--- src/rtl/clk_src_sequencer_if.sv ---
// Request/status bundle between the software-facing side (requester plus
// oscillator/PLL status) and clk_src_sequencer. The sequencer takes the
// slave view; whoever issues requests and reports ready takes the master view.
interface clk_src_sequencer_if;
    logic       sw_req;       // one-cycle request pulse
    logic [1:0] sw_sel;       // 00=10M, 01=32K, 10=100M, 11=illegal
    logic       rdy_10M;      // asynchronous 10M oscillator ready
    logic       lock_100M;    // asynchronous 100M PLL lock
    logic       osc_en_10M;   // 10M oscillator enable
    logic       pll_en_100M;  // 100M PLL enable
    logic [1:0] rcc_cr;       // select to the glitch-free clock switch
    logic       sw_busy;      // sequence in progress
    logic       sw_done;      // one-cycle completion pulse
    logic       sw_err;       // one-cycle rejection/abort pulse
    logic [1:0] err_code;     // 01=illegal select, 10=ready timeout

    modport master (
        output sw_req, sw_sel, rdy_10M, lock_100M,
        input  osc_en_10M, pll_en_100M, rcc_cr, sw_busy, sw_done, sw_err, err_code
    );

    modport slave (
        input  sw_req, sw_sel, rdy_10M, lock_100M,
        output osc_en_10M, pll_en_100M, rcc_cr, sw_busy, sw_done, sw_err, err_code
    );
endinterface

--- src/rtl/clk_src_sequencer.sv ---
// clk_src_sequencer: always-on sequencer for the three-way glitch-free clock
// switch. Enables the requested oscillator/PLL, waits for its synchronised
// ready, waits a settle time, drives rcc_cr, then holds off while the switch
// hands over. Runs on the never-gated 32 kHz clock.
// Optional feature: define CLK_SEQ_AUTO_OFF_EN to switch the previous source
// off after the handover (extra OFF_OLD state, sw_done one cycle later).
module clk_src_sequencer #(
    parameter int unsigned RDY_TIMEOUT = 64,
    parameter int unsigned SETTLE_CYC  = 4,
    parameter int unsigned HOLD_CYC    = 8,
    parameter int unsigned CNT_W       = 8
) (
    input  logic                clk_32K,
    input  logic                rst,
    clk_src_sequencer_if.slave  bus
);

    localparam logic [1:0] SEL_10M  = 2'b00;
    localparam logic [1:0] SEL_32K  = 2'b01;
    localparam logic [1:0] SEL_100M = 2'b10;
    localparam logic [1:0] SEL_ILL  = 2'b11;

    localparam logic [1:0] ERR_ILLEGAL = 2'b01;
    localparam logic [1:0] ERR_TIMEOUT = 2'b10;

    localparam logic [CNT_W-1:0] CNT_ZERO   = {CNT_W{1'b0}};
    localparam logic [CNT_W-1:0] CNT_ONE    = {{(CNT_W-1){1'b0}}, 1'b1};
    localparam logic [CNT_W-1:0] TIMEOUT_LD = CNT_W'(RDY_TIMEOUT - 32'd1);
    localparam logic [CNT_W-1:0] SETTLE_LD  = CNT_W'(SETTLE_CYC - 32'd1);
    localparam logic [CNT_W-1:0] HOLD_LD    = CNT_W'(HOLD_CYC - 32'd1);

    typedef enum logic [2:0] {
        S_IDLE     = 3'd0,
        S_EN_SRC   = 3'd1,
        S_WAIT_RDY = 3'd2,
        S_SETTLE   = 3'd3,
        S_SWITCH   = 3'd4,
        S_HOLD     = 3'd5
`ifdef CLK_SEQ_AUTO_OFF_EN
        , S_OFF_OLD = 3'd6
`endif
    } state_t;

    // Ready of a source: 32K is always running, 11 never becomes ready.
    function automatic logic src_ready(input logic [1:0] sel,
                                       input logic       rdy_10m,
                                       input logic       lock_100m);
        logic rdy;
        case (sel)
            SEL_10M:  rdy = rdy_10m;
            SEL_32K:  rdy = 1'b1;
            SEL_100M: rdy = lock_100m;
            default:  rdy = 1'b0;
        endcase
        return rdy;
    endfunction

    // Enable vector is {10M, 100M}; returns it with the enable of 'sel'
    // forced to 'val'. 32K has no enable, so it leaves the vector untouched.
    function automatic logic [1:0] set_enable(input logic [1:0] en,
                                              input logic [1:0] sel,
                                              input logic       val);
        logic [1:0] res;
        res = en;
        case (sel)
            SEL_10M:  res[1] = val;
            SEL_100M: res[0] = val;
            default:  res = en;
        endcase
        return res;
    endfunction

    state_t           state_q, state_d;
    logic [CNT_W-1:0] cnt_q, cnt_d;
    logic [1:0]       tgt_q, tgt_d;
    logic [1:0]       old_q, old_d;
    logic [1:0]       rcc_q, rcc_d;
    logic [1:0]       en_q, en_d;
    logic             busy_q, busy_d;
    logic             done_q, done_d;
    logic             err_q, err_d;
    logic [1:0]       code_q, code_d;

    logic             rdy10_meta_q, rdy10_sync_q;
    logic             lock_meta_q, lock_sync_q;
    logic             tgt_rdy_s;

    // Two-flop synchronisers for the asynchronous ready/lock inputs.
    always_ff @(posedge clk_32K or posedge rst) begin
        if (rst) begin
            rdy10_meta_q <= 1'b0;
            rdy10_sync_q <= 1'b0;
            lock_meta_q  <= 1'b0;
            lock_sync_q  <= 1'b0;
        end else begin
            rdy10_meta_q <= bus.rdy_10M;
            rdy10_sync_q <= rdy10_meta_q;
            lock_meta_q  <= bus.lock_100M;
            lock_sync_q  <= lock_meta_q;
        end
    end

    assign tgt_rdy_s = src_ready(tgt_q, rdy10_sync_q, lock_sync_q);

    // Next-state and next-output logic of the switch sequence.
    always_comb begin
        state_d = state_q;
        cnt_d   = cnt_q;
        tgt_d   = tgt_q;
        old_d   = old_q;
        rcc_d   = rcc_q;
        en_d    = en_q;
        done_d  = 1'b0;
        err_d   = 1'b0;
        code_d  = code_q;

        case (state_q)
            S_IDLE: begin
                if (bus.sw_req) begin
                    tgt_d = bus.sw_sel;
                    old_d = rcc_q;
                    if (bus.sw_sel == SEL_ILL) begin
                        err_d  = 1'b1;
                        code_d = ERR_ILLEGAL;
                    end else if (bus.sw_sel == rcc_q) begin
                        done_d = 1'b1;
                    end else begin
                        state_d = S_EN_SRC;
                    end
                end else begin
                    state_d = S_IDLE;
                end
            end
            S_EN_SRC: begin
                en_d    = set_enable(en_q, tgt_q, 1'b1);
                cnt_d   = TIMEOUT_LD;
                state_d = S_WAIT_RDY;
            end
            S_WAIT_RDY: begin
                if (tgt_rdy_s) begin
                    cnt_d   = SETTLE_LD;
                    state_d = S_SETTLE;
                end else if (cnt_q == CNT_ZERO) begin
                    // Abort: only switch off the target, never the running source.
                    if (tgt_q != old_q) begin
                        en_d = set_enable(en_q, tgt_q, 1'b0);
                    end else begin
                        en_d = en_q;
                    end
                    err_d   = 1'b1;
                    code_d  = ERR_TIMEOUT;
                    state_d = S_IDLE;
                end else begin
                    cnt_d = cnt_q - CNT_ONE;
                end
            end
            S_SETTLE: begin
                if (cnt_q == CNT_ZERO) begin
                    state_d = S_SWITCH;
                end else begin
                    cnt_d = cnt_q - CNT_ONE;
                end
            end
            S_SWITCH: begin
                rcc_d   = tgt_q;
                cnt_d   = HOLD_LD;
                state_d = S_HOLD;
            end
            S_HOLD: begin
                if (cnt_q == CNT_ZERO) begin
`ifdef CLK_SEQ_AUTO_OFF_EN
                    state_d = S_OFF_OLD;
`else
                    done_d  = 1'b1;
                    state_d = S_IDLE;
`endif
                end else begin
                    cnt_d = cnt_q - CNT_ONE;
                end
            end
`ifdef CLK_SEQ_AUTO_OFF_EN
            S_OFF_OLD: begin
                // The previous source is no longer selected; never touch the live one.
                if (old_q != rcc_q) begin
                    en_d = set_enable(en_q, old_q, 1'b0);
                end else begin
                    en_d = en_q;
                end
                done_d  = 1'b1;
                state_d = S_IDLE;
            end
`endif
            default: begin
                state_d = S_IDLE;
            end
        endcase

        busy_d = (state_d != S_IDLE);
    end

    // State, counter and registered outputs.
    always_ff @(posedge clk_32K or posedge rst) begin
        if (rst) begin
            state_q <= S_IDLE;
            cnt_q   <= CNT_ZERO;
            tgt_q   <= SEL_10M;
            old_q   <= SEL_10M;
            rcc_q   <= SEL_10M;
            en_q    <= 2'b10;
            busy_q  <= 1'b0;
            done_q  <= 1'b0;
            err_q   <= 1'b0;
            code_q  <= 2'b00;
        end else begin
            state_q <= state_d;
            cnt_q   <= cnt_d;
            tgt_q   <= tgt_d;
            old_q   <= old_d;
            rcc_q   <= rcc_d;
            en_q    <= en_d;
            busy_q  <= busy_d;
            done_q  <= done_d;
            err_q   <= err_d;
            code_q  <= code_d;
        end
    end

    assign bus.rcc_cr      = rcc_q;
    assign bus.osc_en_10M  = en_q[1];
    assign bus.pll_en_100M = en_q[0];
    assign bus.sw_busy     = busy_q;
    assign bus.sw_done     = done_q;
    assign bus.sw_err      = err_q;
    assign bus.err_code    = code_q;

endmodule

--- src/flat_wrapper.sv ---
// flat-port wrapper written by rule: the top's interface ports become plain ports
module clk_src_sequencer_flat 
#(
    parameter int unsigned RDY_TIMEOUT = 64,
    parameter int unsigned SETTLE_CYC  = 4,
    parameter int unsigned HOLD_CYC    = 8,
    parameter int unsigned CNT_W       = 8
)
  (clk_32K, rst, bus_sw_req, bus_sw_sel, bus_rdy_10M, bus_lock_100M, bus_osc_en_10M, bus_pll_en_100M, bus_rcc_cr, bus_sw_busy, bus_sw_done, bus_sw_err, bus_err_code);
  clk_src_sequencer_if bus_i ();
  input  logic clk_32K;
  input  logic rst;
  input wire logic [$bits(bus_i.sw_req)-1:0] bus_sw_req;
  input wire logic [$bits(bus_i.sw_sel)-1:0] bus_sw_sel;
  input wire logic [$bits(bus_i.rdy_10M)-1:0] bus_rdy_10M;
  input wire logic [$bits(bus_i.lock_100M)-1:0] bus_lock_100M;
  output wire logic [$bits(bus_i.osc_en_10M)-1:0] bus_osc_en_10M;
  output wire logic [$bits(bus_i.pll_en_100M)-1:0] bus_pll_en_100M;
  output wire logic [$bits(bus_i.rcc_cr)-1:0] bus_rcc_cr;
  output wire logic [$bits(bus_i.sw_busy)-1:0] bus_sw_busy;
  output wire logic [$bits(bus_i.sw_done)-1:0] bus_sw_done;
  output wire logic [$bits(bus_i.sw_err)-1:0] bus_sw_err;
  output wire logic [$bits(bus_i.err_code)-1:0] bus_err_code;
  assign bus_i.sw_req = bus_sw_req;
  assign bus_i.sw_sel = bus_sw_sel;
  assign bus_i.rdy_10M = bus_rdy_10M;
  assign bus_i.lock_100M = bus_lock_100M;
  assign bus_osc_en_10M = bus_i.osc_en_10M;
  assign bus_pll_en_100M = bus_i.pll_en_100M;
  assign bus_rcc_cr = bus_i.rcc_cr;
  assign bus_sw_busy = bus_i.sw_busy;
  assign bus_sw_done = bus_i.sw_done;
  assign bus_sw_err = bus_i.sw_err;
  assign bus_err_code = bus_i.err_code;
  clk_src_sequencer #(.RDY_TIMEOUT(RDY_TIMEOUT), .SETTLE_CYC(SETTLE_CYC), .HOLD_CYC(HOLD_CYC), .CNT_W(CNT_W)) u_core (.clk_32K(clk_32K), .rst(rst), .bus(bus_i));
endmodule
--- config.mk ---
export PLATFORM = asap7
export DESIGN_NAME = clk_src_sequencer_flat
export DESIGN_NICKNAME = d
export VERILOG_FILES = /design/src/rtl/clk_src_sequencer_if.sv /design/src/rtl/clk_src_sequencer.sv /design/src/flat_wrapper.sv
export SDC_FILE = /design/constraint.sdc
export NUM_CORES = 1
export LEC_CHECK = 0
export BUFFER_PORTS_ARGS = -buffer_cell BUFx3_ASAP7_75t_R
export CORE_ASPECT_RATIO = 0.5
export CORE_UTILIZATION = 63
export CORNER = WC
export DETAILED_ROUTE_END_ITERATION = 10
export GPL_ROUTABILITY_DRIVEN = 0
export PLACE_DENSITY = 0.95
export SYNTH_ARGS = -nofsm -noshare
export SYNTH_HDL_FRONTEND = slang
export SYNTH_SLANG_ARGS = --single-unit
--- constraint.sdc ---
# times in ps, capacitances in fF
create_clock -name clk_32K -period 970 [get_ports clk_32K]
set_input_delay 48.5 -clock clk_32K [delete_from_list [all_inputs] [get_ports clk_32K]]
set_output_delay 48.5 -clock clk_32K [all_outputs]
set_load 2 [all_outputs]
==> results of run 1 <==
## cell families (layout without fill, tap and decap cells)
family          after synthesis  in the layout  synth area share
compound gates               42             42             0.200
xor+xnor                      4              4            0.0284
buf+inv                      38             56            0.0970
flops                        28             28             0.459
other cells                   1             28           0.00189
simple gates                 55             55             0.214
## metal layers
metal / up-vias / share of wire / track usage
M5: 0 / 0.021 / 0.0115
M3: 178 / 0.52 / 0.192
M1: 623 / - / -
M4: 30 / 0.16 / 0.0323
M7: - / 0 / 0
M6: 0 / 0 / 0
M2: 889 / 0.30 / 0.201
## power groups by stage
stage	clock network [mW]	registers, mW	logic (mW)
3_3_place_gp	0	0.0494	0.0571
5_1_grt	0.0117	0.0502	0.0620
6_report	0.0112	0.0496	0.0600
4_1_cts	0.0111	0.0491	0.0587
3_5_place_dp	0	0.0499	0.0581
2_1_floorplan	0	0.0446	0.0597
## through the flow
step                hold slack [ps]  setup WS (ps)  instance area [µm²]   util  std cells
floorplan                      29.6            585                 24.3      -        195
global placement               53.1            553                 25.7  0.745        234
detailed placement             53.2            545                 25.7  0.745        234
CTS                            3.66            532                 26.4  0.764        243
global route                   1.42            511                 26.4  0.764        243
finish                         2.55            522                 26.4  0.764        243
## registers in the layout (all words and copies together), names as in the netlist, 2 cells and up
register / cells
u_core.cnt_q: 8
u_core.state_q: 3
u_core.bus.err_code: 2
u_core.bus.rcc_cr: 2
u_core.en_q: 2
u_core.old_q: 2
u_core.tgt_q: 2
## area by class of cell
class	instances	area, µm²	area share
inverter	31	1.41	0.0536
tie	28	1.22	0.0464
clock buffer	3	0.219	0.00828
sequential	28	10.6	0.402
timing repair buffer	21	1.75	0.0663
tap	30	0.875	0.0331
clock inverter	1	0.0729	0.00276
multi-input combinational	101	10.2	0.388
## worst max path at each step
stage | start | to | slack, ps | cells after the start
floorplan | u_core.state_q[2] | u_core.cnt_q[4] | 585 | 7
global placement | u_core.state_q[0] | u_core.cnt_q[5] | 553 | 5
detailed placement | u_core.state_q[0] | u_core.cnt_q[5] | 545 | 5
CTS | u_core.state_q[0] | u_core.cnt_q[5] | 532 | 5
global route | u_core.state_q[0] | u_core.cnt_q[5] | 511 | 5
finish | u_core.state_q[0] | u_core.cnt_q[5] | 522 | 5
## Yosys cell counts, types with 2 or more instances
library cell,instances
OA211x2,6
INVx1,29
OA21x2,11
NOR2x1,2
NAND2x1,12
OAI22x1,2
AND3x1,12
AND2x2,10
XOR2x2,3
AO32x1,2
BUFx6f,4
AND4x1,6
OR4x1,4
DFFASRHQNx1,28
AO21x1,11
BUFx3,2
OR3x1,8
AOI21x1,7
## worst max-delay path: stages, from the launching register on
cell and delay (ps):
DFFASRHQNx1 169, XOR2x1 67, NAND2x1 41, OA31x2 63, AO21x1 37, AND4x1 44
==> impl_metrics.env, run 1 <==
export IMPL_wirelength_um=472
export IMPL_synthArstFlopShare=1.00
export IMPL_critPathLaunchType="register"
export IMPL_path_max_fanout=11
export IMPL_drive_gt1_frac=0.277
export IMPL_synth_top_area_cell="DFFASRHQNx1"
export IMPL_slew_headroom=0.421
export IMPL_cts_tree="built"
export IMPL_maxSlewViolCount=0
export IMPL_switching_share=0.401
export IMPL_synthCells=168
export IMPL_clk_latency_ps=82
export IMPL_antenna_cells=0
export IMPL_cts_max_level=1
export IMPL_finalCritPeriodShare=0.462
export IMPL_ctsHoldBuffers=5
export IMPL_grt_overflow=0
export IMPL_setup_violations=0
export IMPL_cp_required_ps=1025
export IMPL_seqPwrFrac=0.411
export IMPL_ys_flop_type="DFFASRHQNx1"
export IMPL_whs_endpoint="u_core.lock_meta_q"
export IMPL_cp_end_kind="register"
export IMPL_via_count=1720
export IMPL_critPathArrivalTime_ps=503
export IMPL_grt_pass1_vias=1552
export IMPL_numCtsBuffers=3
export IMPL_wl_m3_um=246
export IMPL_route_detailed_drc=0
export IMPL_dieWidth_um=10.6
export IMPL_clk_path_buf_depth=2
export IMPL_switchingPower_uw=48.4
export IMPL_leakagePower_nw=261
export IMPL_syn_area_um2=23.1
export IMPL_min_delay_start="bus_lock_100M"
export IMPL_max_cap_violations=0
export IMPL_cts_root_buffer="BUFx2"
export IMPL_track_usage=0.0899
export IMPL_drt_first_pass_iters=4
export IMPL_outcome="completed"
export IMPL_cts_setup_buffers=0
export IMPL_wire_per_inst_um=1.94
export IMPL_clkTransAtPathRegs_ps=79
export IMPL_die_area_um2=66.4
export IMPL_start_util=0.670
export IMPL_yosys_warnings=1
export IMPL_finalNetCount=221
export IMPL_tightest_slew_ps=185
export IMPL_fin_setup_tns_ps=0
export IMPL_hpwl_um=318
export IMPL_drt_iter0_markers=86
export IMPL_wl_m2_um=140
export IMPL_area_delta_synth_final_pct=14.1
export IMPL_yosys_top_cells_area="DFFASRHQNx1, INVx1, OA21x2"
export IMPL_hold_class="primary input to register"
export IMPL_core_rowCount=15
export IMPL_synth_top_area_share=0.459
export IMPL_vdd_ir_drop_max_mv=1.55
export IMPL_synth_seq_area_share=0.459
export IMPL_rsz0062_at_grt="false"
export IMPL_nFillCells=141
export IMPL_rr_startpoint="u_core.state_q[0]"
export IMPL_cts_resized=0
export IMPL_grt_pass1_wl_um=769
export IMPL_io_pins=16
export IMPL_vias_per_cell=7.08
export IMPL_clkPwrFrac=0.093
export IMPL_timing_final_crit_period_ps=448
export IMPL_ff2ff_path_depth=5
export IMPL_min_path_cells=3
export IMPL_hold_violations=0
export IMPL_fmax_mhz=2230
export IMPL_die_y_um=6.29
export IMPL_cts_sinks=28
export IMPL_ant_nets=0
export IMPL_r2r_slack_ps=522
export IMPL_p_per_area_nw_per_um2=4580
export IMPL_final_cell_mix="INVx1, DFFASRHQNx1, TIEHIx1"
export IMPL_final_common_cell="INVx1"
export IMPL_p_int_uw=72.1
export IMPL_worst_r2r_endpoint="u_core.cnt_q[5]"
export IMPL_synth_seq_cells=28
export IMPL_route_m4_wl_um=74
export IMPL_fin_skew_ps=11.6
export IMPL_core_area_um2=34.6
export IMPL_grt_max_degree=29
export IMPL_comb_power_share=0.496
export IMPL_port_buffers=15
export IMPL_ys_types=27
export IMPL_syn_avg_cell_area_um2=0.138
export IMPL_path_class="register to register"
export IMPL_power_uw=121
No activity file was read; power rests on OpenSTA's default activity.
==> run 2: changes to the inputs <==
CORE_UTILIZATION = 59   (was 63)
PLACE_DENSITY = 0.93   (was 0.95)
clock period = 450 ps   (was 970 ps; I/O delays follow)
==> impl_metrics.env, run 2 (synthesized netlist as in run 1, its figures left out) <==
export IMPL_outcome="completed"
export IMPL_antenna_cells=0
export IMPL_maxSlewViolCount=0
export IMPL_cts_max_level=1
export IMPL_area_delta_synth_final_pct=18.5
export IMPL_top_register="u_core.cnt_q"
export IMPL_cts_tree="built"
export IMPL_drt_iter0_markers=28
export IMPL_cts_sinks=28
export IMPL_wl_m2_um=147
export IMPL_leakagePower_nw=276
export IMPL_dieWidth_um=10.9
export IMPL_final_common_cell="INVx1"
export IMPL_multiInputGateArea_um2=10.2
export IMPL_grt_max_degree=17
export IMPL_cts_root_buffer="BUFx2"
export IMPL_rsz0062_at_grt="false"
export IMPL_clkTransAtPathRegs_ps=75
export IMPL_regArea_um2=10.6
export IMPL_worst_r2r_endpoint="u_core.cnt_q[0]"
export IMPL_port_buffers=15
export IMPL_r2r_slack_ps=25
export IMPL_cp_end_kind="register"
export IMPL_cts_setup_buffers=0
export IMPL_numCtsBuffers=3
export IMPL_finalCritPeriodShare=0.944
export IMPL_tightest_slew_ps=202
export IMPL_vias_per_cell=6.88
export IMPL_slew_headroom=0.370
export IMPL_pre_cts_ws_ps=43.1
export IMPL_nFillCells=170
export IMPL_via_count=1774
export IMPL_wl_m3_um=241
export IMPL_die_y_um=6.43
export IMPL_grt_overflow=0
export IMPL_hold_violations=0
export IMPL_route_detailed_drc=0
export IMPL_critPathLaunchType="register"
export IMPL_vdd_ir_drop_max_mv=2.99
export IMPL_timing_final_crit_period_ps=425
export IMPL_wire_per_inst_um=1.78
export IMPL_hold_class="primary input to async pin"
export IMPL_highest_layer="M5"
export IMPL_fin_setup_tns_ps=0
export IMPL_clk_latency_ps=81
export IMPL_critPathArrivalTime_ps=479
export IMPL_cp_required_ps=504
export IMPL_track_usage=0.0851
export IMPL_core_area_um2=38.0
export IMPL_clk_path_buf_depth=2
export IMPL_final_cell_mix="INVx1, DFFASRHQNx1, TIEHIx1"
export IMPL_wirelength_um=460
export IMPL_setup_slack_ps=25.1
export IMPL_ff2ff_path_depth=6
export IMPL_finalNetCount=234
export IMPL_path_max_fanout=7
export IMPL_max_cap_violations=0
export IMPL_start_util=0.608
export IMPL_setup_violations=0
export IMPL_core_rowCount=16
export IMPL_route_m4_wl_um=54
export IMPL_top_regs="u_core.cnt_q (8), u_core.state_q (3)"
export IMPL_die_area_um2=69.8
export IMPL_drive_gt1_frac=0.319
export IMPL_drt_first_pass_iters=2
export IMPL_fin_skew_ps=8.84
export IMPL_io_pins=16
export IMPL_power_uw=262
export IMPL_cp_startpoint="u_core.state_q[0]"
export IMPL_fmax_mhz=2350
export IMPL_p_per_area_nw_per_um2=9560
export IMPL_grt_pass1_wl_um=760
export IMPL_ant_nets=0
export IMPL_path_class="register to register"
export IMPL_largest_reg_flops=8
export IMPL_hpwl_um=322
export IMPL_rr_startpoint="u_core.state_q[0]"
export IMPL_grt_pass1_vias=1624
-- run 2: cell count changes in the layout (fill, tap and decap cells not counted) --
cell	previous run	this run
BUFx2	9	21
BUFx3	15	16
-- run 2: layout make-up --
type / instances / area share
Tap cell: 32 / 0.0340
Multi-Input combinational cell: 101 / 0.373
Clock buffer: 3 / 0.00797
Inverter: 31 / 0.0516
Tie cell: 28 / 0.0447
Sequential cell: 28 / 0.387
Clock inverter: 1 / 0.00266
Timing Repair Buffer: 34 / 0.0989
-- run 2: worst max-delay path by stage --
stage	slack (ps)	depth (start not counted)	end
floorplan	65	7	u_core.cnt_q[4]
detailed placement	43	6	u_core.cnt_q[0]
CTS	30	6	u_core.cnt_q[0]
global placement	53	6	u_core.cnt_q[0]
finish	25	6	u_core.cnt_q[0]
global route	18	6	u_core.cnt_q[0]
-- run 2: critical path: stages (launching register included) --
cell,delay [ps]
DFFASRHQNx1,134
BUFx2,64
INVx4,22
OR3x1,50
OA31x2,46
OA211x2,62
AOI21x1,19
-- run 2: repair_timing --
action | CTS | global route
endpoints found under the hold margin | 21 | 2
hold buffers | 12 | 2
resized for setup | 0 | 0
-- run 2: metal layers --
metal	global-route usage	vias up
M1	-	647
M2	0.168	945
M3	0.188	165
M4	0.0299	17
M5	0.0286	0
M6	0	0
M7	0	-
-- run 2: metrics by stage --
stage                     utilization  std cells  instance area (µm²)  hold slack [ps]
after detailed placement        0.687        240                 26.1             27.2
after global routing            0.721        258                 27.4             1.34
after CTS                       0.717        256                 27.3             3.52
after floorplan                     -        195                 24.3             3.64
after global placement          0.687        240                 26.1             27.1
final                           0.721        258                 27.4             3.38
-- run 2: report_power, final --
group          total (mW)  internal [mW]  switching, mW
Combinational       0.136         0.0732         0.0630
Clock              0.0241        0.00628         0.0178
Sequential          0.102         0.0791         0.0223
Total               0.262          0.159          0.103
==> run 3: changes to the inputs <==
CORE_UTILIZATION = 61   (was 59)
CTS_BUF_LIST = BUFx8_ASAP7_75t_R   (was default)
PLACE_DENSITY = 0.95   (was 0.93)
==> impl_metrics.env, run 3 (synthesized netlist as in run 1, its figures left out) <==
export IMPL_outcome="completed"
export IMPL_rsz0062_at_grt="false"
export IMPL_via_count=1740
export IMPL_p_per_area_nw_per_um2=10200
export IMPL_finalCritPeriodShare=0.944
export IMPL_worst_r2r_endpoint="u_core.bus.sw_busy"
export IMPL_grt_pass1_wl_um=768
export IMPL_hold_violations=0
export IMPL_hpwl_um=319
export IMPL_clkTransAtPathRegs_ps=27
export IMPL_min_delay_start="bus_rdy_10M"
export IMPL_path_max_fanout=10
export IMPL_largest_reg_flops=8
export IMPL_vdd_ir_drop_max_mv=3.16
export IMPL_core_area_um2=35.0
export IMPL_ant_nets=0
export IMPL_finish_utilization=0.772
export IMPL_track_usage=0.0882
export IMPL_fmax_mhz=2350
export IMPL_dp_cells=237
export IMPL_tightest_slew_ps=170
export IMPL_port_buffers=15
export IMPL_die_area_um2=68.1
export IMPL_cts_max_level=1
export IMPL_final_common_cell="INVx1"
export IMPL_cts_resized=0
export IMPL_whs_endpoint="u_core.rdy10_meta_q"
export IMPL_cts_setup_buffers=0
export IMPL_top_register="u_core.cnt_q"
export IMPL_min_path_cells=3
export IMPL_ff2ff_path_depth=6
export IMPL_finalNetCount=225
export IMPL_io_pins=16
export IMPL_drt_iter0_markers=64
export IMPL_dieWidth_um=10.7
export IMPL_fin_skew_ps=2.94
export IMPL_area_delta_synth_final_pct=16.7
export IMPL_cts_root_buffer="BUFx8"
export IMPL_setup_violations=0
export IMPL_timing_final_crit_period_ps=425
export IMPL_path_class="register to register"
export IMPL_cp_end_kind="register"
export IMPL_core_rowCount=15
export IMPL_hold_ws_ps=4.40
export IMPL_final_cell_mix="INVx1, DFFASRHQNx1, TIEHIx1"
export IMPL_final_cells=247
export IMPL_slew_headroom=0.470
export IMPL_antenna_cells=0
export IMPL_hold_class="primary input to register"
export IMPL_route_detailed_drc=0
export IMPL_clk_latency_ps=66
export IMPL_start_util=0.661
export IMPL_setup_slack_ps=25.3
export IMPL_drive_gt1_frac=0.290
export IMPL_maxSlewViolCount=0
export IMPL_rr_startpoint="u_core.state_q[0]"
export IMPL_clk_path_buf_depth=2
export IMPL_grt_pass1_vias=1577
export IMPL_ctsHoldBuffers=6
export IMPL_wire_per_inst_um=1.86
export IMPL_leakagePower_nw=273
export IMPL_critPathArrivalTime_ps=465
export IMPL_r2r_slack_ps=25
export IMPL_die_y_um=6.36
export IMPL_wirelength_um=460
export IMPL_top_regs="u_core.cnt_q (8), u_core.state_q (3)"
export IMPL_cp_startpoint="u_core.state_q[0]"
export IMPL_cts_sinks=28
export IMPL_grt_overflow=0
export IMPL_fin_setup_tns_ps=0
export IMPL_drt_first_pass_iters=4
export IMPL_cts_tree="built"
export IMPL_pre_cts_ws_ps=38.8
export IMPL_numCtsBuffers=3
export IMPL_cp_required_ps=491
export IMPL_critPathLaunchType="register"
export IMPL_max_cap_violations=0
export IMPL_grt_max_degree=17
export IMPL_vias_per_cell=7.04
[run 3: cell count changes in the layout (fill, tap and decap cells not counted), sizes merged]
| cell | before | now |
|---|---|---|
| BUF | 37 | 28 |
[run 3: how the worst max path moves through the flow]
| stage | endpoint | slack (ps) | cells after the start |
|---|---|---|---|
| after global placement | u_core.bus.sw_busy | 45 | 6 |
| after detailed placement | u_core.cnt_q[2] | 39 | 6 |
| after floorplan | u_core.cnt_q[4] | 65 | 7 |
| after global routing | u_core.bus.sw_busy | 18 | 6 |
| after CTS | u_core.bus.sw_busy | 35 | 6 |
| final | u_core.bus.sw_busy | 25 | 6 |
[run 3: metal layers]
layer,GRT usage,part of all wire,wire length (µm),vias to the layer above
M7,0,0,0,-
M6,0,0,0,0
M5,0.0297,0.046,21,0
M4,0.0360,0.15,70,25
M3,0.174,0.50,228,168
M2,0.193,0.31,141,917
M1,-,-,-,630
[run 3: area by class of cell]
cell class | instances | area [µm²]
Clock inverter | 1 | 0.0729
Clock buffer | 3 | 0.525
Fill cell | 141 | 7.99
Sequential cell | 28 | 10.6
Tie cell | 28 | 1.22
Tap cell | 30 | 0.875
Multi-Input combinational cell | 101 | 10.2
Inverter | 31 | 1.41
Timing Repair Buffer | 25 | 2.04
[run 3: per-stage QoR]
step | cell area (µm²) | total power, mW
after floorplan | 24.3 | 0.224
after global placement | 26.0 | 0.231
after detailed placement | 26.0 | 0.235
after CTS | 27.0 | 0.272
after global routing | 27.0 | 0.283
final | 27.0 | 0.275
[run 3: power breakdown]
group          switching [mW]  internal (mW)
clock                  0.0177         0.0186
combinational          0.0640         0.0716
sequential             0.0232         0.0795
total                   0.105          0.170
[run 3: critical path, stage by stage (launching register included)]
cell,delay [ps]
DFFASRHQNx1,100
BUFx2,62
AND3x1,68
NAND2x1,51
AOI21x1,35
AO32x1,51
AO21x1,30
